===== config.mk =====
export PLATFORM = asap7
export DESIGN_NAME = seq_scan_ctrl_flat
export DESIGN_NICKNAME = d
export VERILOG_FILES = /design/src/rtl/seq_scan_ctrl_if.sv /design/src/rtl/seq_scan_ctrl.sv /design/src/flat_wrapper.sv
export SDC_FILE = /design/constraint.sdc
export NUM_CORES = 1
export LEC_CHECK = 0
export BUFFER_PORTS_ARGS = -buffer_cell BUFx2_ASAP7_75t_R
export CORE_AREA = 2.5 2.5 8.7 9.5
export CORNER = TC
export DETAILED_ROUTE_END_ITERATION = 8
export DIE_AREA = 0 0 11.2 12
export PLACE_DENSITY = 0.92
export SKIP_LAST_GASP = 1
export SYNTH_ARGS = -nofsm -noshare
export SYNTH_HDL_FRONTEND = slang
export SYNTH_SLANG_ARGS = --single-unit
export TNS_END_PERCENT = 1

===== constraint.sdc =====
# times in ps, capacitances in fF
create_clock -name sys_clock -period 460 [get_ports sys_clock]
set_input_delay 23 -clock sys_clock [delete_from_list [all_inputs] [get_ports sys_clock]]
set_output_delay 23 -clock sys_clock [all_outputs]
set_load 5 [all_outputs]

===== src/rtl/seq_scan_ctrl_if.sv =====
// Handshake and detector-side signal bundle for seq_scan_ctrl.
// The hit_mask signal exists only when HIT_MASK_EN is defined.
interface seq_scan_ctrl_if #(
   parameter int WIDTH = 16,
   parameter int CNT_W = $clog2(WIDTH + 1),
   parameter int IDX_W = $clog2(WIDTH)
);
   logic             start;
   logic [WIDTH-1:0] data_in;
   logic             busy;
   logic             done;
   logic [CNT_W-1:0] hit_count;
   logic [IDX_W-1:0] first_hit_idx;
   logic             first_hit_valid;
   logic             det_clr;
   logic             det_w;
   logic             det_z;
`ifdef HIT_MASK_EN
   logic [WIDTH-1:0] hit_mask;

   modport master (
      output start, data_in, det_z,
      input  busy, done, hit_count, first_hit_idx, first_hit_valid, det_clr, det_w, hit_mask
   );
   modport slave (
      input  start, data_in, det_z,
      output busy, done, hit_count, first_hit_idx, first_hit_valid, det_clr, det_w, hit_mask
   );
`else
   modport master (
      output start, data_in, det_z,
      input  busy, done, hit_count, first_hit_idx, first_hit_valid, det_clr, det_w
   );
   modport slave (
      input  start, data_in, det_z,
      output busy, done, hit_count, first_hit_idx, first_hit_valid, det_clr, det_w
   );
`endif
endinterface


===== src/rtl/seq_scan_ctrl.sv =====
// Sequences a run-length detector over a WIDTH-bit word, LSB first, and reports hits.
// Optional HIT_MASK_EN adds a per-bit hit_mask output.
module seq_scan_ctrl #(
   parameter int WIDTH   = 16,
   parameter int DET_LAT = 1,
   parameter int CNT_W   = $clog2(WIDTH + 1),
   parameter int IDX_W   = $clog2(WIDTH)
) (
   input  logic           sys_clock,
   input  logic           sys_reset,
   seq_scan_ctrl_if.slave scan
);
   // r_seq runs once across SHIFT and DRAIN, so it doubles as the global sample cycle k
   localparam int SEQ_W = $clog2(WIDTH + DET_LAT);
   localparam logic [SEQ_W-1:0] LAST_SHIFT   = SEQ_W'(WIDTH - 1);
   localparam logic [SEQ_W-1:0] LAST_SEQ     = SEQ_W'(WIDTH + DET_LAT - 1);
   localparam logic [SEQ_W-1:0] FIRST_SAMPLE = SEQ_W'(DET_LAT);

   typedef enum logic [2:0] {S_IDLE, S_CLEAR, S_SHIFT, S_DRAIN, S_DONE} state_t;

   state_t           r_state;
   state_t           w_next_state;
   logic [WIDTH-1:0] r_shift;
   logic [SEQ_W-1:0] r_seq;
   logic [CNT_W-1:0] r_hit_count;
   logic [IDX_W-1:0] r_first_idx;
   logic             r_first_valid;
   logic             w_accept;
   logic             w_hit;
   logic [IDX_W-1:0] w_bit_idx;
   logic             w_busy;
   logic             w_done;
   logic             w_det_clr;
   logic             w_det_w;

   // NOTE: sequential state uses non-blocking assignments so every flop samples pre-edge values.
   always_ff @(posedge sys_clock) begin
      if (sys_reset) r_state <= S_IDLE;
      else           r_state <= w_next_state;
   end

   // NOTE: every output of this block gets a default first, so no path can infer a latch.
   always_comb begin
      w_next_state = r_state;
      w_busy       = 1'b1;
      w_done       = 1'b0;
      w_det_clr    = 1'b0;
      w_det_w      = 1'b0;
      case (r_state)
         S_IDLE: begin
            w_busy = 1'b0;
            if (scan.start) w_next_state = S_CLEAR;
         end
         S_CLEAR: begin
            w_det_clr    = 1'b1;
            w_next_state = S_SHIFT;
         end
         S_SHIFT: begin
            w_det_w = r_shift[0];
            if (r_seq == LAST_SHIFT) w_next_state = S_DRAIN;
         end
         S_DRAIN: begin
            if (r_seq == LAST_SEQ) w_next_state = S_DONE;
         end
         S_DONE: begin
            w_done       = 1'b1;
            w_next_state = S_IDLE;
         end
         default: w_next_state = S_IDLE;
      endcase
   end

   assign w_accept  = (r_state == S_IDLE) && scan.start;
   // The upper edge of the sampling window coincides with the last DRAIN cycle
   assign w_hit     = ((r_state == S_SHIFT) || (r_state == S_DRAIN)) &&
                      (r_seq >= FIRST_SAMPLE) && scan.det_z;
   assign w_bit_idx = IDX_W'(r_seq - FIRST_SAMPLE);

   always_ff @(posedge sys_clock) begin
      if (sys_reset) begin
         r_shift       <= '0;
         r_seq         <= '0;
         r_hit_count   <= '0;
         r_first_idx   <= '0;
         r_first_valid <= 1'b0;
      end else begin
         if (w_accept)                 r_shift <= scan.data_in;
         else if (r_state == S_SHIFT)  r_shift <= r_shift >> 1;

         if ((r_state == S_SHIFT) || (r_state == S_DRAIN)) r_seq <= r_seq + SEQ_W'(1);
         else                                              r_seq <= '0;

         if (w_accept) begin
            r_hit_count   <= '0;
            r_first_idx   <= '0;
            r_first_valid <= 1'b0;
         end else if (w_hit) begin
            r_hit_count <= r_hit_count + CNT_W'(1);
            if (!r_first_valid) begin
               r_first_idx   <= w_bit_idx;
               r_first_valid <= 1'b1;
            end
         end
      end
   end

`ifdef HIT_MASK_EN
   logic [WIDTH-1:0] r_hit_mask;

   always_ff @(posedge sys_clock) begin
      if (sys_reset)  r_hit_mask <= '0;
      else if (w_accept) r_hit_mask <= '0;
      else if (w_hit) r_hit_mask[w_bit_idx] <= 1'b1;
   end

   assign scan.hit_mask = r_hit_mask;
`endif

   assign scan.busy            = w_busy;
   assign scan.done            = w_done;
   assign scan.det_clr         = w_det_clr;
   assign scan.det_w           = w_det_w;
   assign scan.hit_count       = r_hit_count;
   assign scan.first_hit_idx   = r_first_idx;
   assign scan.first_hit_valid = r_first_valid;
endmodule


===== src/flat_wrapper.sv =====
// flat-port wrapper written by rule: the top's interface ports become plain ports
module seq_scan_ctrl_flat 
#(
   parameter int WIDTH   = 16,
   parameter int DET_LAT = 1,
   parameter int CNT_W   = $clog2(WIDTH + 1),
   parameter int IDX_W   = $clog2(WIDTH)
)
  (sys_clock, sys_reset, scan_start, scan_data_in, scan_det_z, scan_busy, scan_done, scan_hit_count, scan_first_hit_idx, scan_first_hit_valid, scan_det_clr, scan_det_w);
  seq_scan_ctrl_if #(.WIDTH(WIDTH), .CNT_W(CNT_W), .IDX_W(IDX_W)) scan_i ();
  input  logic sys_clock;
  input  logic sys_reset;
  input wire logic [$bits(scan_i.start)-1:0] scan_start;
  input wire logic [$bits(scan_i.data_in)-1:0] scan_data_in;
  input wire logic [$bits(scan_i.det_z)-1:0] scan_det_z;
  output wire logic [$bits(scan_i.busy)-1:0] scan_busy;
  output wire logic [$bits(scan_i.done)-1:0] scan_done;
  output wire logic [$bits(scan_i.hit_count)-1:0] scan_hit_count;
  output wire logic [$bits(scan_i.first_hit_idx)-1:0] scan_first_hit_idx;
  output wire logic [$bits(scan_i.first_hit_valid)-1:0] scan_first_hit_valid;
  output wire logic [$bits(scan_i.det_clr)-1:0] scan_det_clr;
  output wire logic [$bits(scan_i.det_w)-1:0] scan_det_w;
  assign scan_i.start = scan_start;
  assign scan_i.data_in = scan_data_in;
  assign scan_i.det_z = scan_det_z;
  assign scan_busy = scan_i.busy;
  assign scan_done = scan_i.done;
  assign scan_hit_count = scan_i.hit_count;
  assign scan_first_hit_idx = scan_i.first_hit_idx;
  assign scan_first_hit_valid = scan_i.first_hit_valid;
  assign scan_det_clr = scan_i.det_clr;
  assign scan_det_w = scan_i.det_w;
  seq_scan_ctrl #(.WIDTH(WIDTH), .DET_LAT(DET_LAT), .CNT_W(CNT_W), .IDX_W(IDX_W)) u_core (.sys_clock(sys_clock), .sys_reset(sys_reset), .scan(scan_i));
endmodule

===== asap7_excerpts/config.mk =====
# From asap7/config.mk (excerpt)
# A value set with ?= is a default, which the design's own settings replace.
export DONT_USE_CELLS          = *x1p*_ASAP7* *xp*_ASAP7*
export DONT_USE_CELLS          += SDF* ICG*
export IO_PLACER_H             ?= M4
export IO_PLACER_V             ?= M5
export PLACE_DENSITY ?= 0.60
export MIN_ROUTING_LAYER       ?= M2
export MIN_CLK_ROUTING_LAYER   ?= M4
export MAX_ROUTING_LAYER       ?= M7

===== asap7_excerpts/tech.lef =====
# From asap7/lef/asap7_tech_1x_201209.lef (excerpt)
LAYER M1
  TYPE ROUTING ;
  DIRECTION VERTICAL ;
  PITCH 0.036 ;
  WIDTH 0.018 ;
END M1
LAYER M2
  TYPE ROUTING ;
  DIRECTION HORIZONTAL ;
  WIDTH 0.018 ;
  PITCH 0.045 0.036 ;
END M2
LAYER M3
  TYPE ROUTING ;
  DIRECTION VERTICAL ;
  PITCH 0.036 ;
  WIDTH 0.018 ;
END M3
LAYER M4
  TYPE ROUTING ;
  DIRECTION HORIZONTAL ;
  PITCH 0.048 ;
  WIDTH 0.024 ;
END M4
LAYER M5
  TYPE ROUTING ;
  DIRECTION VERTICAL ;
  PITCH 0.048 ;
  WIDTH 0.024 ;
END M5
LAYER M6
  TYPE ROUTING ;
  DIRECTION HORIZONTAL ;
  PITCH 0.064 ;
  WIDTH 0.032 ;
END M6
LAYER M7
  TYPE ROUTING ;
  DIRECTION VERTICAL ;
  PITCH 0.064 ;
  WIDTH 0.032 ;
  TYPE ROUTING ;
  DIRECTION VERTICAL ;
END M7
# From asap7/lef/asap7sc7p5t_28_R_1x_220121a.lef (excerpt)
SITE asap7sc7p5t
  CLASS CORE ;
  SIZE 0.054 BY 0.270 ;
END asap7sc7p5t

===== asap7_excerpts/setRC.tcl =====
# From asap7/setRC.tcl (excerpt)
# kohm/um and fF/um, for estimates until the routed wires are extracted.
set_layer_rc -layer M2 -resistance 4.62311E-02 -capacitance 1.84542E-01
set_layer_rc -layer M3 -resistance 3.63251E-02 -capacitance 1.53955E-01
set_layer_rc -layer M4 -resistance 2.03083E-02 -capacitance 1.89434E-01
set_layer_rc -layer M5 -resistance 1.93005E-02 -capacitance 1.71593E-01
set_layer_rc -layer M6 -resistance 1.18619E-02 -capacitance 1.76146E-01
set_layer_rc -layer M7 -resistance 1.25311E-02 -capacitance 1.47030E-01
set_wire_rc -signal -resistance 3.23151E-02 -capacitance 1.73323E-01
set_wire_rc -clock -resistance 5.13971E-02 -capacitance 1.44549E-01

===== asap7_excerpts/cells.lib =====
/* An excerpt, not the whole library; the values are those that the flow read. Cells: for some kinds
   of gate, the type with the most instances after synthesis of the first run. It also covers part
   of the worst setup path after layout of the first run. Delay tables are given for some arcs of
   that path, cut to the rows and columns near its slews and loads. Of an arc's conditions, only
   those that set its delay on the path are kept. Units and nominal conditions, the same in each
   file, are given once. Everything else is left out. */
/* asap7/lib/NLDM/asap7sc7p5t_INVBUF_RVT_TT_nldm_220122.lib.gz */
library (asap7sc7p5t_INVBUF_RVT_TT_nldm_211120) {
  delay_model : table_lookup;
  capacitive_load_unit (1,ff);
  leakage_power_unit : "1pW";
  time_unit : "1ps";
  voltage_unit : "1V";
  input_threshold_pct_fall : 50;
  input_threshold_pct_rise : 50;
  nom_temperature : 25;
  nom_voltage : 0.7;
  output_threshold_pct_fall : 50;
  output_threshold_pct_rise : 50;
  slew_lower_threshold_pct_fall : 10;
  slew_lower_threshold_pct_rise : 10;
  slew_upper_threshold_pct_fall : 90;
  slew_upper_threshold_pct_rise : 90;
  operating_conditions (PVT_0P7V_25C) {
    process : 1;
    temperature : 25;
    voltage : 0.7;
  }
  cell (INVx1_ASAP7_75t_R) {
    area : 0.04374;
    leakage_power () {
      value : 51.1588;
    }
    pin (Y) {
      direction : output;
      function : "!A";
      max_capacitance : 46.08;
    }
    pin (A) {
      direction : input;
      capacitance : 0.619928;
    }
  }
}
/* asap7/lib/NLDM/asap7sc7p5t_OA_RVT_TT_nldm_211120.lib.gz */
library (asap7sc7p5t_OA_RVT_TT_nldm_211120) {
  lu_table_template (delay_template_7x7_x1) {
    variable_1 : input_net_transition;
    variable_2 : total_output_net_capacitance;
  }
  cell (OA211x2_ASAP7_75t_R) {
    area : 0.11664;
    pin (Y) {
      direction : output;
      function : "(A1 * B * C) + (A2 * B * C)";
      max_capacitance : 92.16;
      timing () {
        related_pin : "C";
        timing_sense : positive_unate;
        timing_type : combinational;
        when : "(A1 * A2 * B)";
        cell_fall (delay_template_7x7_x1) {
          index_1 ("40, 80");
          index_2 ("1.44, 2.88, 5.76");
          values ( \
            "49.774, 53.8421, 60.2916", \
            "64.0913, 68.2256, 74.6866" \
          );
        }
      }
    }
    pin (A1) {
      direction : input;
      capacitance : 0.488092;
    }
    pin (A2) {
      direction : input;
      capacitance : 0.516908;
    }
    pin (B) {
      direction : input;
      capacitance : 0.393812;
    }
    pin (C) {
      direction : input;
      capacitance : 0.404454;
    }
  }
}
/* asap7/lib/NLDM/asap7sc7p5t_SEQ_RVT_TT_nldm_220123.lib */
library (asap7sc7p5t_SEQ_RVT_TT_nldm_220123) {
  lu_table_template (delay_template_7x7) {
    variable_1 : input_net_transition;
    variable_2 : total_output_net_capacitance;
  }
  cell (DFFHQNx1_ASAP7_75t_R) {
    area : 0.2916;
    leakage_power () {
      value : 229.737;
    }
    pin (QN) {
      direction : output;
      function : "IQN";
      max_capacitance : 46.08;
      timing () {
        related_pin : "CLK";
        timing_sense : non_unate;
        timing_type : rising_edge;
        cell_rise (delay_template_7x7) {
          index_1 ("10, 20, 40");
          index_2 ("1.44, 2.88, 5.76");
          values ( \
            "53.4897, 61.4278, 74.7336", \
            "56.7494, 64.6866, 77.9935", \
            "62.1524, 70.0953, 83.3979" \
          );
        }
      }
    }
    pin (CLK) {
      direction : input;
      capacitance : 0.474736;
    }
    pin (D) {
      direction : input;
      capacitance : 0.558822;
    }
    ff (IQN,IQNN) {
      clocked_on : "CLK";
      next_state : "!D";
    }
  }
}
/* asap7/lib/NLDM/asap7sc7p5t_SIMPLE_RVT_TT_nldm_211120.lib.gz */
library (asap7sc7p5t_SIMPLE_RVT_TT_nldm_211120) {
  lu_table_template (delay_template_7x7_x1) {
    variable_1 : input_net_transition;
    variable_2 : total_output_net_capacitance;
  }
  cell (AND4x1_ASAP7_75t_R) {
    area : 0.10206;
    pin (Y) {
      direction : output;
      function : "(A * B * C * D)";
      max_capacitance : 46.08;
      timing () {
        related_pin : "B";
        timing_sense : positive_unate;
        timing_type : combinational;
        cell_rise (delay_template_7x7_x1) {
          index_1 ("40, 80");
          index_2 ("11.52, 23.04");
          values ( \
            "82.215, 127.782", \
            "89.52, 135.085" \
          );
        }
      }
    }
    pin (A) {
      direction : input;
      capacitance : 0.59462;
    }
    pin (B) {
      direction : input;
      capacitance : 0.552521;
    }
    pin (C) {
      direction : input;
      capacitance : 0.549304;
    }
    pin (D) {
      direction : input;
      capacitance : 0.567779;
    }
  }
  cell (NOR2x1_ASAP7_75t_R) {
    area : 0.08748;
    leakage_power () {
      value : 82.0628;
    }
    pin (Y) {
      direction : output;
      function : "(!A * !B)";
      max_capacitance : 46.08;
      timing () {
        related_pin : "B";
        timing_sense : negative_unate;
        timing_type : combinational;
        cell_fall (delay_template_7x7_x1) {
          index_1 ("80, 160, 320");
          index_2 ("5.76, 11.52, 23.04");
          values ( \
            "48.7026, 69.7167, 107.044", \
            "66.0905, 94.0984, 135.964", \
            "89.4632, 127.108, 184.665" \
          );
        }
      }
    }
    pin (A) {
      direction : input;
      capacitance : 1.00136;
    }
    pin (B) {
      direction : input;
      capacitance : 1.01718;
    }
  }
}

Use of the excerpt's cells after synthesis of the first run
- instances and area (cell type ; number ; total area (µm²)):
    DFFHQNx1 ; 34 ; 9.914
    INVx1 ; 34 ; 1.487
    NOR2x1 ; 18 ; 1.575
    AND4x1 ; 6 ; 0.612
    OA211x2 ; 3 ; 0.350
    other types (21) ; 96 ; 9.973
    all cells ; 191 ; 23.911

Slew, load and delay along the final worst setup path of the first run
With extracted wires. A load is pins plus wire; the timer also models wire resistance, so a delay can differ from the table's value at that load.
- path type: reg-to-reg
- launch clock arrival: 50.6 ps
- arcs (cell type ; timing arc ; edges ; input wire delay (ps) ; input slew (ps) ; fanout ; load capacitance (fF) ; arc delay (ps) ; arrival at the output (ps)):
    DFFHQNx1 ; CLK -> QN ; rise -> rise ; 0.0 ; 30.8 ; 9 ; 5.44 ; 79.1 ; 129.7
    AND4x1 ; B -> Y ; rise -> rise ; 0.8 ; 60.2 ; 19 ; 12.30 ; 88.0 ; 218.5
    NOR2x1 ; B -> Y ; rise -> fall ; 0.8 ; 119.1 ; 10 ; 7.26 ; 63.1 ; 282.4
    OA211x2 ; C -> Y ; fall -> fall ; 1.1 ; 77.0 ; 1 ; 0.68 ; 60.8 ; 344.3
- arrival: 344.4 ps
- data required time: 511.7 ps
- path slack: 167.3 ps

==> results of run 1 <==
[flip-flops by register name (all words and copies together) (netlist names)]
name                         cells
u_core.r_seq                     5
u_core.r_shift                  16
u_core.r_state                   3
u_core.scan.first_hit_idx        4
u_core.scan.first_hit_valid      1
u_core.scan.hit_count            5
[metal layers]
metal | track usage, % | routed length (um) | up-vias | share of wire (%)
M7 | 0 | 0 | - | 0
M6 | 0 | 0 | 0 | 0
M5 | 1.57 | 23 | 0 | 5.1
M4 | 3.25 | 62 | 20 | 14
M3 | 7.62 | 200 | 97 | 45
M2 | 7.77 | 163 | 866 | 36
M1 | - | - | 707 | -
[how the worst max path moves through the flow]
stage	depth (start not counted)	start	endpoint
final	3	u_core.r_state[1]$_SDFFE_PP0P_	u_core.scan.first_hit_idx[0]$_SDFFE_PP0P_
after CTS	3	u_core.r_state[1]$_SDFFE_PP0P_	u_core.scan.first_hit_idx[1]$_SDFFE_PP0P_
after global placement	3	u_core.r_state[1]$_SDFFE_PP0P_	u_core.scan.first_hit_idx[0]$_SDFFE_PP0P_
after global routing	3	u_core.r_state[1]$_SDFFE_PP0P_	u_core.scan.first_hit_idx[0]$_SDFFE_PP0P_
after floorplan	6	u_core.r_state[1]$_SDFFE_PP0P_	u_core.r_shift[5]$_SDFFE_PP0P_
after detailed placement	3	u_core.r_state[1]$_SDFFE_PP0P_	u_core.scan.first_hit_idx[1]$_SDFFE_PP0P_
[synthesized netlist by cell type (all sizes together)]
| library cell | count |
|---|---|
| AND5 | 1 |
| NOR2 | 18 |
| INV | 34 |
| AND3 | 11 |
| OR5 | 3 |
| AO32 | 14 |
| XNOR2 | 3 |
| OR4 | 2 |
| OR3 | 7 |
| BUF | 12 |
| AOI211 | 1 |
| OA211 | 3 |
| OA21 | 17 |
| OAI21 | 4 |
| AO22 | 1 |
| AOI21 | 3 |
| AND4 | 6 |
| NAND2 | 6 |
| DFFHQN | 34 |
| OR2 | 2 |
| XOR2 | 1 |
| AND2 | 7 |
| AO21 | 1 |
[cells by family (layout without fill, tap and decap cells)]
logic type | Yosys count | after routing | synth area share [%]
xor+xnor | 4 | 4 | 2.68
compound gates | 44 | 44 | 20.6
buf+inv | 46 | 76 | 11.2
flops | 34 | 34 | 41.5
simple gates | 63 | 63 | 24.1
[critical path: cells and delay by family, from the launching register on]
family / cells / cell delay, ps
compound gates: 1 / 61
simple gates: 2 / 151
flops: 1 / 79
[report_power, final]
group          total [uW]  internal (uW)  switching, uW
Clock                59.6           30.1           29.5
Sequential           97.7           93.9           3.87
Combinational        35.3           15.9           19.4
Total                 193            140           52.8
[stage by stage]
step / power (uW) / cell area [um^2] / worst slack, ps / util, %
floorplan: 132 / 23.9 / 219 / -
global placement: 136 / 26.7 / 174 / 64.2
detailed placement: 137 / 26.7 / 168 / 64.2
CTS: 194 / 27.5 / 168 / 66.2
global route: 198 / 27.5 / 158 / 66.2
finish: 193 / 27.5 / 167 / 66.2
[area by class of cell]
type | count | area (um^2) | share of cell area [%]
Inverter | 34 | 1.49 | 5.40
Sequential cell | 34 | 9.91 | 36.0
Timing Repair Buffer | 34 | 2.49 | 9.06
Tap cell | 50 | 1.46 | 5.30
Clock buffer | 7 | 0.773 | 2.81
Multi-Input combinational cell | 111 | 11.3 | 41.2
Clock inverter | 1 | 0.0729 | 0.265
==> flow_summary.html, run 1 <==
<table>
<tr><th>Metric</th><th>Value</th></tr>
<tr><th colspan="2">Clock tree</th></tr>
<tr><td>Clock Pin Slew Worst Setup and Hold Paths</td><td>~35 ps</td></tr>
<tr><td>Post-cts repair resize count</td><td>0</td></tr>
<tr><td>CTS Root Cell</td><td>BUFx2</td></tr>
<tr><td>Number of buffers added by the clock tree synthesis step</td><td>5</td></tr>
<tr><td>Insertion delay to the later sink of the worst-skew pair</td><td>~53 ps</td></tr>
<tr><td>Post-CTS repair timing setup buffer count</td><td>0</td></tr>
<tr><td>Number of clock sinks</td><td>34</td></tr>
<tr><td>CTS tree</td><td>done</td></tr>
<tr><td>CTS H-tree lvls</td><td>2</td></tr>
<tr><td>Number of hold-repair buffers added at the cts stage</td><td>0</td></tr>
<tr><td>Buffers from clock root to sink, at most</td><td>2</td></tr>
<tr><th colspan="2">Timing</th></tr>
<tr><td>Max-slew violation total from the final report</td><td>0</td></tr>
<tr><td>Worst max-slew margin expressed relative to the limit</td><td>60.0%</td></tr>
<tr><td>Total setup violations reported at the end of the flow</td><td>0</td></tr>
<tr><td>Worst-case clock skew</td><td>around 5.5 ps</td></tr>
<tr><td>Hold Vio Cnt, Final</td><td>0</td></tr>
<tr><td>Shortest period the worst path allows</td><td>between 200 and 300 ps</td></tr>
<tr><td>Fin crit share</td><td>roughly 64%</td></tr>
<tr><td>Worst Tran Pin Value</td><td>128 ps</td></tr>
<tr><td>Final hold slack</td><td>6.72 ps</td></tr>
<tr><td>Setup TNS</td><td>0 ps</td></tr>
<tr><td>Fmax</td><td>roughly 3400 MHz</td></tr>
<tr><td>RSZ-0062 raised after global routing</td><td>no</td></tr>
<tr><th colspan="2">GRT</th></tr>
<tr><td>Vias in the first global route</td><td>approximately 1700</td></tr>
<tr><td>First-pass GRT wire length</td><td>741 um</td></tr>
<tr><td>Largest net degree at the start of global routing</td><td>21</td></tr>
<tr><td>Global-route congestion overflow total</td><td>0</td></tr>
<tr><td>Total track usage</td><td>~4.1%</td></tr>
<tr><th colspan="2">Placed design</th></tr>
<tr><td>Number of cells after detailed placement</td><td>approximately 260</td></tr>
<tr><td>I/O Buffers</td><td>33</td></tr>
<tr><td>Routability congestion estimate</td><td>0.500</td></tr>
<tr><td>Detailed placement HPWL</td><td>between 300 and 400 um</td></tr>
<tr><th colspan="2">Power and ir drop</th></tr>
<tr><td>Max VDD drop</td><td>around 1.7 mV</td></tr>
<tr><td>Leakage power figure</td><td>~0.024 uW</td></tr>
<tr><td>Cell area power density</td><td>between 7000 and 8000 nW/um^2</td></tr>
<tr><th colspan="2">Synthesis</th></tr>
<tr><td>Syn Std Cell Area</td><td>around 24 um^2</td></tr>
<tr><td>Avg Synthesized Cell Area</td><td>~0.13 um^2</td></tr>
<tr><td>YS warnings</td><td>1</td></tr>
<tr><td>Proportion of netlist area held by the largest area contributor</td><td>roughly 41%</td></tr>
<tr><td>Number of synthesized register bits</td><td>34</td></tr>
<tr><td>Area leader, netlist</td><td>DFFHQNx1</td></tr>
<tr><td>Nets in the synthesized netlist</td><td>between 200 and 250</td></tr>
<tr><td>Dominant cells by area after synthesis</td><td>DFFHQNx1 (41%), OA21x2 (7.3%), AO32x1 (6.8%)</td></tr>
<tr><td>Synthesized instance count</td><td>191</td></tr>
<tr><td>Number of distinct library cells after synthesis</td><td>26</td></tr>
<tr><td>Seq/Total Area, Yosys</td><td>41.5%</td></tr>
<tr><th colspan="2">Floorplanning</th></tr>
<tr><td>Starting density of the core</td><td>57.5%</td></tr>
<tr><td>Die height</td><td>~12 um</td></tr>
<tr><td>Die area</td><td>between 100 and 150 um^2</td></tr>
<tr><td>Standard-cell row count</td><td>25</td></tr>
<tr><td>I/O pin count</td><td>34</td></tr>
<tr><td>Die W</td><td>between 10 and 15 um</td></tr>
<tr><td>Area inside the core boundary</td><td>a little over 40 um^2</td></tr>
<tr><th colspan="2">Worst setup path</th></tr>
<tr><td>Cell chain of the critical path</td><td>AND4x1 -&gt; NOR2x1 -&gt; OA211x2</td></tr>
<tr><td>Reg2Reg Capture Point</td><td>u_core.scan.first_hit_idx[0]$_SDFFE_PP0P_</td></tr>
<tr><td>Crit Path Category</td><td>register to register</td></tr>
<tr><td>Arrival time of the worst setup path</td><td>344 ps</td></tr>
<tr><td>Worst r2r path cells</td><td>3</td></tr>
<tr><td>Slowest cell on the critical path</td><td>AND4x1</td></tr>
<tr><td>Crit path capture type</td><td>register</td></tr>
<tr><td>Worst path required time</td><td>about 500 ps</td></tr>
<tr><td>Critical Path Max Stage Delay</td><td>~90 ps</td></tr>
<tr><td>Worst reg-to-reg setup slack</td><td>~170 ps</td></tr>
<tr><td>Highest net fanout along the worst path</td><td>19</td></tr>
<tr><td>RR Startpoint</td><td>u_core.r_state[1]$_SDFFE_PP0P_</td></tr>
<tr><td>CP Launch Type</td><td>register</td></tr>
<tr><th colspan="2">Worst hold path</th></tr>
<tr><td>Hold crit path type</td><td>primary input to register</td></tr>
<tr><td>Endpoint, Worst Hold</td><td>u_core.r_shift[12]$_SDFFE_PP0P_</td></tr>
<tr><td>Worst hold path startpoint</td><td>scan_data_in[12]</td></tr>
<tr><td>Worst hold stages</td><td>3</td></tr>
<tr><th colspan="2">Job</th></tr>
<tr><td>Max Cap Violations</td><td>0</td></tr>
<tr><th colspan="2">Route</th></tr>
<tr><td>Drc violations</td><td>0</td></tr>
<tr><td>Total detailed-routing wirelength</td><td>about 450 um</td></tr>
<tr><td>Vias per cell</td><td>around 6.2</td></tr>
<tr><td>1st-pass router iterations</td><td>2</td></tr>
<tr><td>Average wire per cell in the routed design</td><td>about 1.7 um</td></tr>
<tr><td>Initial DRC Count</td><td>42</td></tr>
<tr><td>DR vias</td><td>~1700</td></tr>
<tr><td>Antenna-violating nets left</td><td>0</td></tr>
<tr><th colspan="2">Cells and area</th></tr>
<tr><td>Share of post-route cells with drive strength above 1</td><td>approximately a third</td></tr>
<tr><td>Highest-count cells in the layout ignoring fill and taps</td><td>BUFx2 (38), INVx1 (34), DFFHQNx1 (34)</td></tr>
<tr><td>Fill count</td><td>roughly 200</td></tr>
<tr><td>Antenna diodes</td><td>0</td></tr>
<tr><td>Net count, final</td><td>between 200 and 250</td></tr>
<tr><td>Area Growth Syn to Fin</td><td>15.1%</td></tr>
<tr><td>Cell Count, Final, Fillers Out</td><td>roughly 270</td></tr>
<tr><td>Commonest non-fill, non-tap cell in the layout</td><td>BUFx2</td></tr>
<tr><th colspan="2">Status</th></tr>
<tr><td>Status</td><td>completed</td></tr>
</table>
Power figures use the tool's default switching activity.
==> run 2, diff against run 1 <==
Settings changed: CORE_AREA 2.5 2.5 8.7 9.5 to 2.5 2.5 8.9 9.8, DIE_AREA 0 0 11.2 12 to 0 0 11.4 12.3, PLACE_DENSITY 0.92 to 0.87.
Clock period 460 ps to 284 ps, I/O delays scaled along.
==> run 2 against run 1 <==
Effect of this change: final cell count grew 8.1%; worst setup slack lost 150 ps; design area up 4.8%; sequential power grew 62%; worst hold slack got worse by 4.4 ps; largest power group unchanged; highest routed layer unchanged; non-clock buffer count rose by 21; utilization down 1.2 points.
==> flow_summary.html, run 2 (synthesis gave the netlist of run 1 again) <==
<table>
<tr><th>Metric</th><th>Value</th></tr>
<tr><th colspan="2">Status</th></tr>
<tr><td>Status</td><td>completed</td></tr>
<tr><th colspan="2">Floorplanning</th></tr>
<tr><td>Standard-cell row count</td><td>26 (+4.0%)</td></tr>
<tr><td>Die height</td><td>12.3 um (+2.5%)</td></tr>
<tr><td>I/O pin count</td><td>34 (unchanged)</td></tr>
<tr><td>Die area</td><td>140 um^2 (+4.3%)</td></tr>
<tr><td>Die W</td><td>11.4 um (+1.8%)</td></tr>
<tr><td>Area inside the core boundary</td><td>44.4 um^2 (+6.7%)</td></tr>
<tr><td>Starting density of the core</td><td>53.9% (-3.6 points)</td></tr>
<tr><th colspan="2">Timing</th></tr>
<tr><td>Total setup violations reported at the end of the flow</td><td>0 (unchanged)</td></tr>
<tr><td>Worst-case clock skew</td><td>4.05 ps (-1.45 ps)</td></tr>
<tr><td>RSZ-0062 raised after global routing</td><td>no</td></tr>
<tr><td>Max-slew violation total from the final report</td><td>0 (unchanged)</td></tr>
<tr><td>Worst max-slew margin expressed relative to the limit</td><td>73.8% (+14 points)</td></tr>
<tr><td>Worst Tran Pin Value</td><td>83.8 ps (-44.3 ps)</td></tr>
<tr><td>Fin crit share</td><td>between 90% and 100%</td></tr>
<tr><td>Shortest period the worst path allows</td><td>approximately 270 ps</td></tr>
<tr><td>Fmax</td><td>around 3700 MHz</td></tr>
<tr><td>Hold Vio Cnt, Final</td><td>0 (unchanged)</td></tr>
<tr><td>Setup TNS</td><td>0 ps (unchanged)</td></tr>
<tr><th colspan="2">Cells and area</th></tr>
<tr><td>Highest-count cells in the layout ignoring fill and taps</td><td>BUFx2 (56), INVx1 (34), DFFHQNx1 (34)</td></tr>
<tr><td>Number of flip-flops under the largest register name</td><td>16 (unchanged)</td></tr>
<tr><td>Fill count</td><td>242 (+22%)</td></tr>
<tr><td>Net count, final</td><td>261 (+8.8%)</td></tr>
<tr><td>Area Growth Syn to Fin</td><td>20.7%</td></tr>
<tr><td>Share of post-route cells with drive strength above 1</td><td>39.8% (+5.4 points)</td></tr>
<tr><td>Antenna diodes</td><td>0 (unchanged)</td></tr>
<tr><td>Commonest non-fill, non-tap cell in the layout</td><td>BUFx2</td></tr>
<tr><td>Top register by number of flip-flops</td><td>u_core.r_shift</td></tr>
<tr><th colspan="2">Route</th></tr>
<tr><td>Total detailed-routing wirelength</td><td>462 um (+2.9%)</td></tr>
<tr><td>Antenna-violating nets left</td><td>0 (unchanged)</td></tr>
<tr><td>1st-pass router iterations</td><td>2 (unchanged)</td></tr>
<tr><td>Vias per cell</td><td>6.01 (-3.6%)</td></tr>
<tr><td>DR vias</td><td>1761 (+4.2%)</td></tr>
<tr><td>Average wire per cell in the routed design</td><td>1.58 um (-4.8%)</td></tr>
<tr><td>Drc violations</td><td>0 (unchanged)</td></tr>
<tr><td>Initial DRC Count</td><td>83 (+98%)</td></tr>
<tr><th colspan="2">Clock tree</th></tr>
<tr><td>CTS tree</td><td>done</td></tr>
<tr><td>Buffers from clock root to sink, at most</td><td>2 (unchanged)</td></tr>
<tr><td>Post-cts repair resize count</td><td>0 (unchanged)</td></tr>
<tr><td>Number of clock sinks</td><td>34 (unchanged)</td></tr>
<tr><td>Number of buffers added by the clock tree synthesis step</td><td>5 (unchanged)</td></tr>
<tr><td>Clock Pin Slew Worst Setup and Hold Paths</td><td>30 ps (-5 ps)</td></tr>
<tr><td>Insertion delay to the later sink of the worst-skew pair</td><td>50 ps (-2 ps)</td></tr>
<tr><td>CTS Root Cell</td><td>BUFx2</td></tr>
<tr><td>CTS H-tree lvls</td><td>2 (unchanged)</td></tr>
<tr><th colspan="2">Power and ir drop</th></tr>
<tr><td>Leakage power figure</td><td>0.0256 uW (+5.6%)</td></tr>
<tr><td>Total Power</td><td>288 uW (+50%)</td></tr>
<tr><td>Max VDD drop</td><td>1.76 mV (+5.5%)</td></tr>
<tr><td>Cell area power density</td><td>10000 nW/um^2 (+43%)</td></tr>
<tr><th colspan="2">Worst setup path</th></tr>
<tr><td>Arrival time of the worst setup path</td><td>254 ps (-91 ps)</td></tr>
<tr><td>Worst path required time</td><td>270 ps (-242 ps)</td></tr>
<tr><td>Cell chain of the critical path</td><td>INVx1 -&gt; OR3x1 -&gt; NOR2x1 -&gt; BUFx2</td></tr>
<tr><td>Worst setup path endpoint</td><td>scan_det_w</td></tr>
<tr><td>CP Launch Type</td><td>register</td></tr>
<tr><td>Worst r2r path cells</td><td>4 (+1)</td></tr>
<tr><td>Worst reg-to-reg setup slack</td><td>34 ps (-133 ps)</td></tr>
<tr><td>Crit Path Category</td><td>register to output port</td></tr>
<tr><td>Slowest cell on the critical path</td><td>DFFHQNx1</td></tr>
<tr><td>Highest net fanout along the worst path</td><td>8 (-11)</td></tr>
<tr><td>Reg2Reg Capture Point</td><td>u_core.scan.first_hit_idx[2]$_SDFFE_PP0P_</td></tr>
<tr><td>Crit path capture type</td><td>output port</td></tr>
<tr><td>Critical Path Max Stage Delay</td><td>76 ps (-12 ps)</td></tr>
<tr><td>RR Startpoint</td><td>u_core.r_seq[3]$_SDFF_PP0_</td></tr>
<tr><td>Beginning of the critical path</td><td>u_core.r_state[2]$_SDFFE_PP0P_</td></tr>
<tr><th colspan="2">Worst hold path</th></tr>
<tr><td>Hold crit path type</td><td>primary input to register</td></tr>
<tr><th colspan="2">Placed design</th></tr>
<tr><td>Detailed placement HPWL</td><td>346 um (+2.5%)</td></tr>
<tr><td>I/O Buffers</td><td>33 (unchanged)</td></tr>
<tr><td>Routability congestion estimate</td><td>0.489 (-2.3%)</td></tr>
<tr><th colspan="2">Job</th></tr>
<tr><td>Max Cap Violations</td><td>0 (unchanged)</td></tr>
<tr><th colspan="2">GRT</th></tr>
<tr><td>Largest net degree at the start of global routing</td><td>19 (-9.5%)</td></tr>
<tr><td>Global-route congestion overflow total</td><td>0 (unchanged)</td></tr>
<tr><td>Vias in the first global route</td><td>1620 (-1.9%)</td></tr>
<tr><td>Total track usage</td><td>3.84% (-0.27 points)</td></tr>
<tr><td>First-pass GRT wire length</td><td>720 um (-2.8%)</td></tr>
</table>
[run 2: changes by cell type in the layout (fill, tap and decap cells not counted)]
cell,before,now
BUFx2,38,56
INVx3,1,0
BUFx10,2,0
BUFx3,1,6
[run 2: how the worst min path moves through the flow]
stage,start,end,slack [ps],depth (start not counted)
6_report,scan_start,u_core.r_state[0]$_SDFFE_PP0P_,2,3
5_1_grt,scan_start,u_core.r_state[0]$_SDFFE_PP0P_,1,3
4_1_cts,scan_data_in[14],u_core.r_shift[14]$_SDFFE_PP0P_,0.2,3
3_5_place_dp,u_core.scan.first_hit_valid$_SDFFE_PP0P_,u_core.scan.first_hit_valid$_SDFFE_PP0P_,54,1
3_3_place_gp,u_core.scan.first_hit_valid$_SDFFE_PP0P_,u_core.scan.first_hit_valid$_SDFFE_PP0P_,53,1
2_1_floorplan,scan_start,u_core.r_state[0]$_SDFFE_PP0P_,41,2
[run 2: routing by layer]
metal	up-vias	wire length (um)	track usage, %
M7	-	0	0
M6	0	0	0
M5	0	24	1.48
M4	17	59	2.59
M3	104	217	7.06
M2	892	161	7.69
M1	748	-	-
[run 2: power by group]
group	internal [uW]	total, uW	switching (uW)
Clock	24.8	67.8	43.0
Combinational	29.6	62.4	32.8
Sequential	152	158	6.04
[run 2: what timing repair did]
action	CTS	global route
setup buffers	0	0
hold buffers	0	16
endpoints found under the hold margin	0	16
endpoints found under the setup margin	0	0
[run 2: per-stage QoR]
stage,area [um^2],cells,util [%],hold slack (ps),setup WS [ps]
after detailed placement,27.2,270,61.3,53.7,35.6
after CTS,27.7,277,62.4,0.244,14.4
after global routing,28.9,293,65.1,1.21,2.02
after global placement,27.2,270,61.3,53.1,40.4
final,28.9,293,65.1,2.29,16.3
after floorplan,23.9,191,-,40.8,42.9
[run 2: layout make-up]
cell class / count / area (um^2) / area share (%)
inverters: 34 / 1.49 / 5.15
clock buffers: 7 / 0.510 / 1.77
multi-input cells: 111 / 11.3 / 39.3
well taps: 52 / 1.52 / 5.26
flip-flops and latches: 34 / 9.91 / 34.4
repair buffers: 55 / 4.10 / 14.2
[run 2: critical path: cells and delay by family, from the launching register on]
family | cells | cell delay, ps
flip-flops | 1 | 76
buffers and inverters | 2 | 64
AND/OR/NAND/NOR | 2 | 62
==> run 3, diff against run 2 <==
Settings changed: CELL_PAD_IN_SITES_DETAIL_PLACEMENT set to 0, CELL_PAD_IN_SITES_GLOBAL_PLACEMENT set to 1, CORE_AREA 2.5 2.5 8.9 9.8 to 2.5 2.5 9.8 10.7, DIE_AREA 0 0 11.4 12.3 to 0 0 12.3 13.2, SETUP_SLACK_MARGIN set to 40.0.
==> run 3 against run 2 <==
Effect of this change: die area grew 16%; sequential cell count is the same; clock power grew 0.9%; critical path depth grew 1; count of clock-buffer cells in the layout is the same; non-clock buffer count grew 9; via count grew 3.9%; largest power group unchanged; largest cell class unchanged; sequential share of layout area shrank 1.3 points; routed wire length grew 7.1%; worst setup slack gained 28 ps; sequential power is essentially flat.
==> flow_summary.html, run 3 (synthesis gave the netlist of run 1 again) <==
<table>
<tr><th>Metric</th><th>Value</th></tr>
<tr><th colspan="2">Worst setup path</th></tr>
<tr><td>Critical Path Max Stage Delay</td><td>66 ps (-10 ps)</td></tr>
<tr><td>CP Launch Type</td><td>register</td></tr>
<tr><td>Crit path capture type</td><td>output port</td></tr>
<tr><td>Worst path required time</td><td>270 ps (about the same)</td></tr>
<tr><td>Arrival time of the worst setup path</td><td>226 ps (-28 ps)</td></tr>
<tr><td>Slowest cell on the critical path</td><td>DFFHQNx1</td></tr>
<tr><td>Beginning of the critical path</td><td>u_core.r_state[0]$_SDFFE_PP0P_</td></tr>
<tr><td>Highest net fanout along the worst path</td><td>6 (-2)</td></tr>
<tr><td>Crit Path Category</td><td>register to output port</td></tr>
<tr><td>RR Startpoint</td><td>u_core.r_seq[4]$_SDFF_PP0_</td></tr>
<tr><td>Cell chain of the critical path</td><td>BUFx6f -&gt; INVx3 -&gt; OR3x1 -&gt; NOR2x1 -&gt; BUFx3</td></tr>
<tr><th colspan="2">Power and ir drop</th></tr>
<tr><td>Part of the total power dissipated in the clock network</td><td>23.0% (-0.5 points)</td></tr>
<tr><td>Net switching share of the total power</td><td>28.6% (+0.21 points)</td></tr>
<tr><td>Logic gate share of total power</td><td>24.1% (+2.5 points)</td></tr>
<tr><td>Power Internal</td><td>212 uW (+2.8%)</td></tr>
<tr><td>P_sw</td><td>85.0 uW (+3.9%)</td></tr>
<tr><td>Sequential group share of total power</td><td>52.9% (-2.0 points)</td></tr>
<tr><td>Cell area power density</td><td>9900 nW/um^2 (-0.96%)</td></tr>
<tr><td>Leakage power figure</td><td>0.0274 uW (+7.2%)</td></tr>
<tr><td>Max VDD drop</td><td>2.35 mV (+33%)</td></tr>
<tr><th colspan="2">GRT</th></tr>
<tr><td>First-pass GRT wire length</td><td>790 um (+9.7%)</td></tr>
<tr><td>M3 track demand over resource</td><td>6.68% (-0.38 points)</td></tr>
<tr><td>Global-route congestion overflow total</td><td>0 (unchanged)</td></tr>
<tr><td>Total track usage</td><td>3.69% (-0.15 points)</td></tr>
<tr><td>Layer with the highest usage after global routing</td><td>M2</td></tr>
<tr><td>Largest net degree at the start of global routing</td><td>19 (unchanged)</td></tr>
<tr><td>GR Util M4</td><td>2.94% (+0.34 points)</td></tr>
<tr><td>Vias in the first global route</td><td>1702 (+5.1%)</td></tr>
<tr><td>M2 layer usage reported by global route</td><td>7.55% (-0.13 points)</td></tr>
<tr><th colspan="2">Placed design</th></tr>
<tr><td>Number of cells after detailed placement</td><td>278 (+3.0%)</td></tr>
<tr><td>Detailed placement HPWL</td><td>357 um (+3.1%)</td></tr>
<tr><td>Routability congestion estimate</td><td>0.531 (+8.7%)</td></tr>
<tr><td>I/O Buffers</td><td>33 (unchanged)</td></tr>
<tr><th colspan="2">Route</th></tr>
<tr><td>DR vias</td><td>1829 (+3.9%)</td></tr>
<tr><td>Average wire per cell in the routed design</td><td>1.61 um (+1.9%)</td></tr>
<tr><td>Drc violations</td><td>0 (unchanged)</td></tr>
<tr><td>Antenna-violating nets left</td><td>0 (unchanged)</td></tr>
<tr><td>Initial DRC Count</td><td>51 (-39%)</td></tr>
<tr><td>Total detailed-routing wirelength</td><td>495 um (+7.1%)</td></tr>
<tr><td>Vias per cell</td><td>5.94 (-1.2%)</td></tr>
<tr><td>1st-pass router iterations</td><td>2 (unchanged)</td></tr>
<tr><th colspan="2">Clock tree</th></tr>
<tr><td>Number of clock sinks</td><td>34 (unchanged)</td></tr>
<tr><td>Number of buffers added by the clock tree synthesis step</td><td>5 (unchanged)</td></tr>
<tr><td>CTS Root Cell</td><td>BUFx2</td></tr>
<tr><td>CTS tree</td><td>done</td></tr>
<tr><td>Insertion delay to the later sink of the worst-skew pair</td><td>50 ps (about the same)</td></tr>
<tr><td>CTS H-tree lvls</td><td>2 (unchanged)</td></tr>
<tr><td>Clock Pin Slew Worst Setup and Hold Paths</td><td>29 ps (about the same)</td></tr>
<tr><td>Buffers from clock root to sink, at most</td><td>2 (unchanged)</td></tr>
<tr><th colspan="2">Cells and area</th></tr>
<tr><td>Fill count</td><td>307 (+27%)</td></tr>
<tr><td>Footprint of the flip-flops and latches</td><td>9.93 um^2 (+0.15%)</td></tr>
<tr><td>Number of flip-flops under the largest register name</td><td>16 (unchanged)</td></tr>
<tr><td>Area Growth Syn to Fin</td><td>25.7%</td></tr>
<tr><td>Highest-count cells in the layout ignoring fill and taps</td><td>BUFx2 (57), DFFHQNx1 (33), INVx1 (32)</td></tr>
<tr><td>Antenna diodes</td><td>0 (unchanged)</td></tr>
<tr><td>Share of post-route cells with drive strength above 1</td><td>44.0% (+4.2 points)</td></tr>
<tr><td>Cell Count, Final, Fillers Out</td><td>308 (+5.1%)</td></tr>
<tr><td>Area of the multi-input gates</td><td>11.4 um^2 (+0.64%)</td></tr>
<tr><td>Net count, final</td><td>270 (+3.4%)</td></tr>
<tr><td>Commonest non-fill, non-tap cell in the layout</td><td>BUFx2</td></tr>
<tr><td>Top register by number of flip-flops</td><td>u_core.r_shift</td></tr>
<tr><th colspan="2">Timing</th></tr>
<tr><td>Fmax</td><td>4170 MHz (+12%)</td></tr>
<tr><td>Total setup violations reported at the end of the flow</td><td>0 (unchanged)</td></tr>
<tr><td>Worst Tran Pin Value</td><td>87.2 ps (+3.44 ps)</td></tr>
<tr><td>Shortest period the worst path allows</td><td>240 ps (-27.8 ps)</td></tr>
<tr><td>Hold Vio Cnt, Final</td><td>0 (unchanged)</td></tr>
<tr><td>Worst max-slew margin expressed relative to the limit</td><td>72.7% (-1.1 points)</td></tr>
<tr><td>Worst-case clock skew</td><td>3.98 ps (-0.0724 ps)</td></tr>
<tr><td>Setup TNS</td><td>0 ps (unchanged)</td></tr>
<tr><td>Fin crit share</td><td>84.5% (-9.8 points)</td></tr>
<tr><td>RSZ-0062 raised after global routing</td><td>yes</td></tr>
<tr><td>Max-slew violation total from the final report</td><td>0 (unchanged)</td></tr>
<tr><th colspan="2">Floorplanning</th></tr>
<tr><td>I/O pin count</td><td>34 (unchanged)</td></tr>
<tr><td>Standard-cell row count</td><td>29 (+12%)</td></tr>
<tr><td>Area inside the core boundary</td><td>56.7 um^2 (+28%)</td></tr>
<tr><td>Die height</td><td>13.2 um (+7.3%)</td></tr>
<tr><td>Die area</td><td>162 um^2 (+16%)</td></tr>
<tr><td>Die W</td><td>12.3 um (+7.9%)</td></tr>
<tr><td>Starting density of the core</td><td>42.2% (-12 points)</td></tr>
<tr><th colspan="2">Job</th></tr>
<tr><td>Max Cap Violations</td><td>0 (unchanged)</td></tr>
<tr><th colspan="2">Worst hold path</th></tr>
<tr><td>Worst hold path startpoint</td><td>sys_reset</td></tr>
<tr><td>Hold crit path type</td><td>primary input to register</td></tr>
<tr><th colspan="2">Status</th></tr>
<tr><td>Status</td><td>completed</td></tr>
</table>
==> run 3: final cells by class <==
| type | instances | area share, % |
|---|---|---|
| repair buffers | 64 | 16.6 |
| clock buffers | 7 | 1.70 |
| multi-input cells | 111 | 37.9 |
| inverters | 34 | 5.09 |
| well taps | 58 | 5.63 |
| flip-flops and latches | 34 | 33.0 |
==> run 3: metrics by stage <==
step                      util (%)  hold WS, ps  setup slack, ps  cell area, um^2  power, uW
after floorplan                  -         40.8             42.9             23.9        214
after global placement        48.7         53.1             36.2             27.6        225
after detailed placement      48.7         53.5             32.7             27.6        225
after CTS                     51.3        0.124             27.8             29.1        294
after global routing          53.0         1.82             31.9             30.0        308
final                         53.0         2.63             44.1             30.0        298
==> run 3: timing repair <==
item                                    CTS  global route
gates cloned                              1             0
hold buffers                              8             9
pin swaps                                 1             1
endpoints found under the setup margin    7            15
endpoints found under the hold margin     8             9
setup buffers                             2             3
gates resized for setup                   5             5
==> run 3: power groups by stage <==
stage / sequential (uW) / clock (uW) / combinational [uW]
after floorplan: 163 / 0 / 50.4
after global placement: 163 / 0 / 61.5
after detailed placement: 163 / 0 / 61.4
after CTS: 157 / 69.9 / 66.9
after global routing: 158 / 75.1 / 75.0
final: 157 / 68.4 / 71.6
==> run 3: critical path, delay by kind of cell, from the launching register on <==
kind,cells,cell delay [ps]
flops,1,66
simple gates,2,49
buf+inv,3,59
==> run 3: routing by layer <==
metal | routed length, um | vias up | part of all wire [%]
M1 | - | 766 | -
M2 | 185 | 954 | 37
M3 | 228 | 94 | 46
M4 | 67 | 15 | 14
M5 | 13 | 0 | 2.6
M6 | 0 | 0 | 0
M7 | 0 | - | 0
==> run 3: worst paths after layout <==
path,slack [ps],to,cells after the start
worst min register to register,52,u_core.scan.first_hit_valid$_SDFFE_PP0P_,1
worst max-delay path,44,scan_det_w,5
worst max register to register,47,u_core.scan.first_hit_idx[2]$_SDFFE_PP0P_,4
worst min-delay path,3,u_core.scan.hit_count[3]$_SDFFE_PP0P_,4
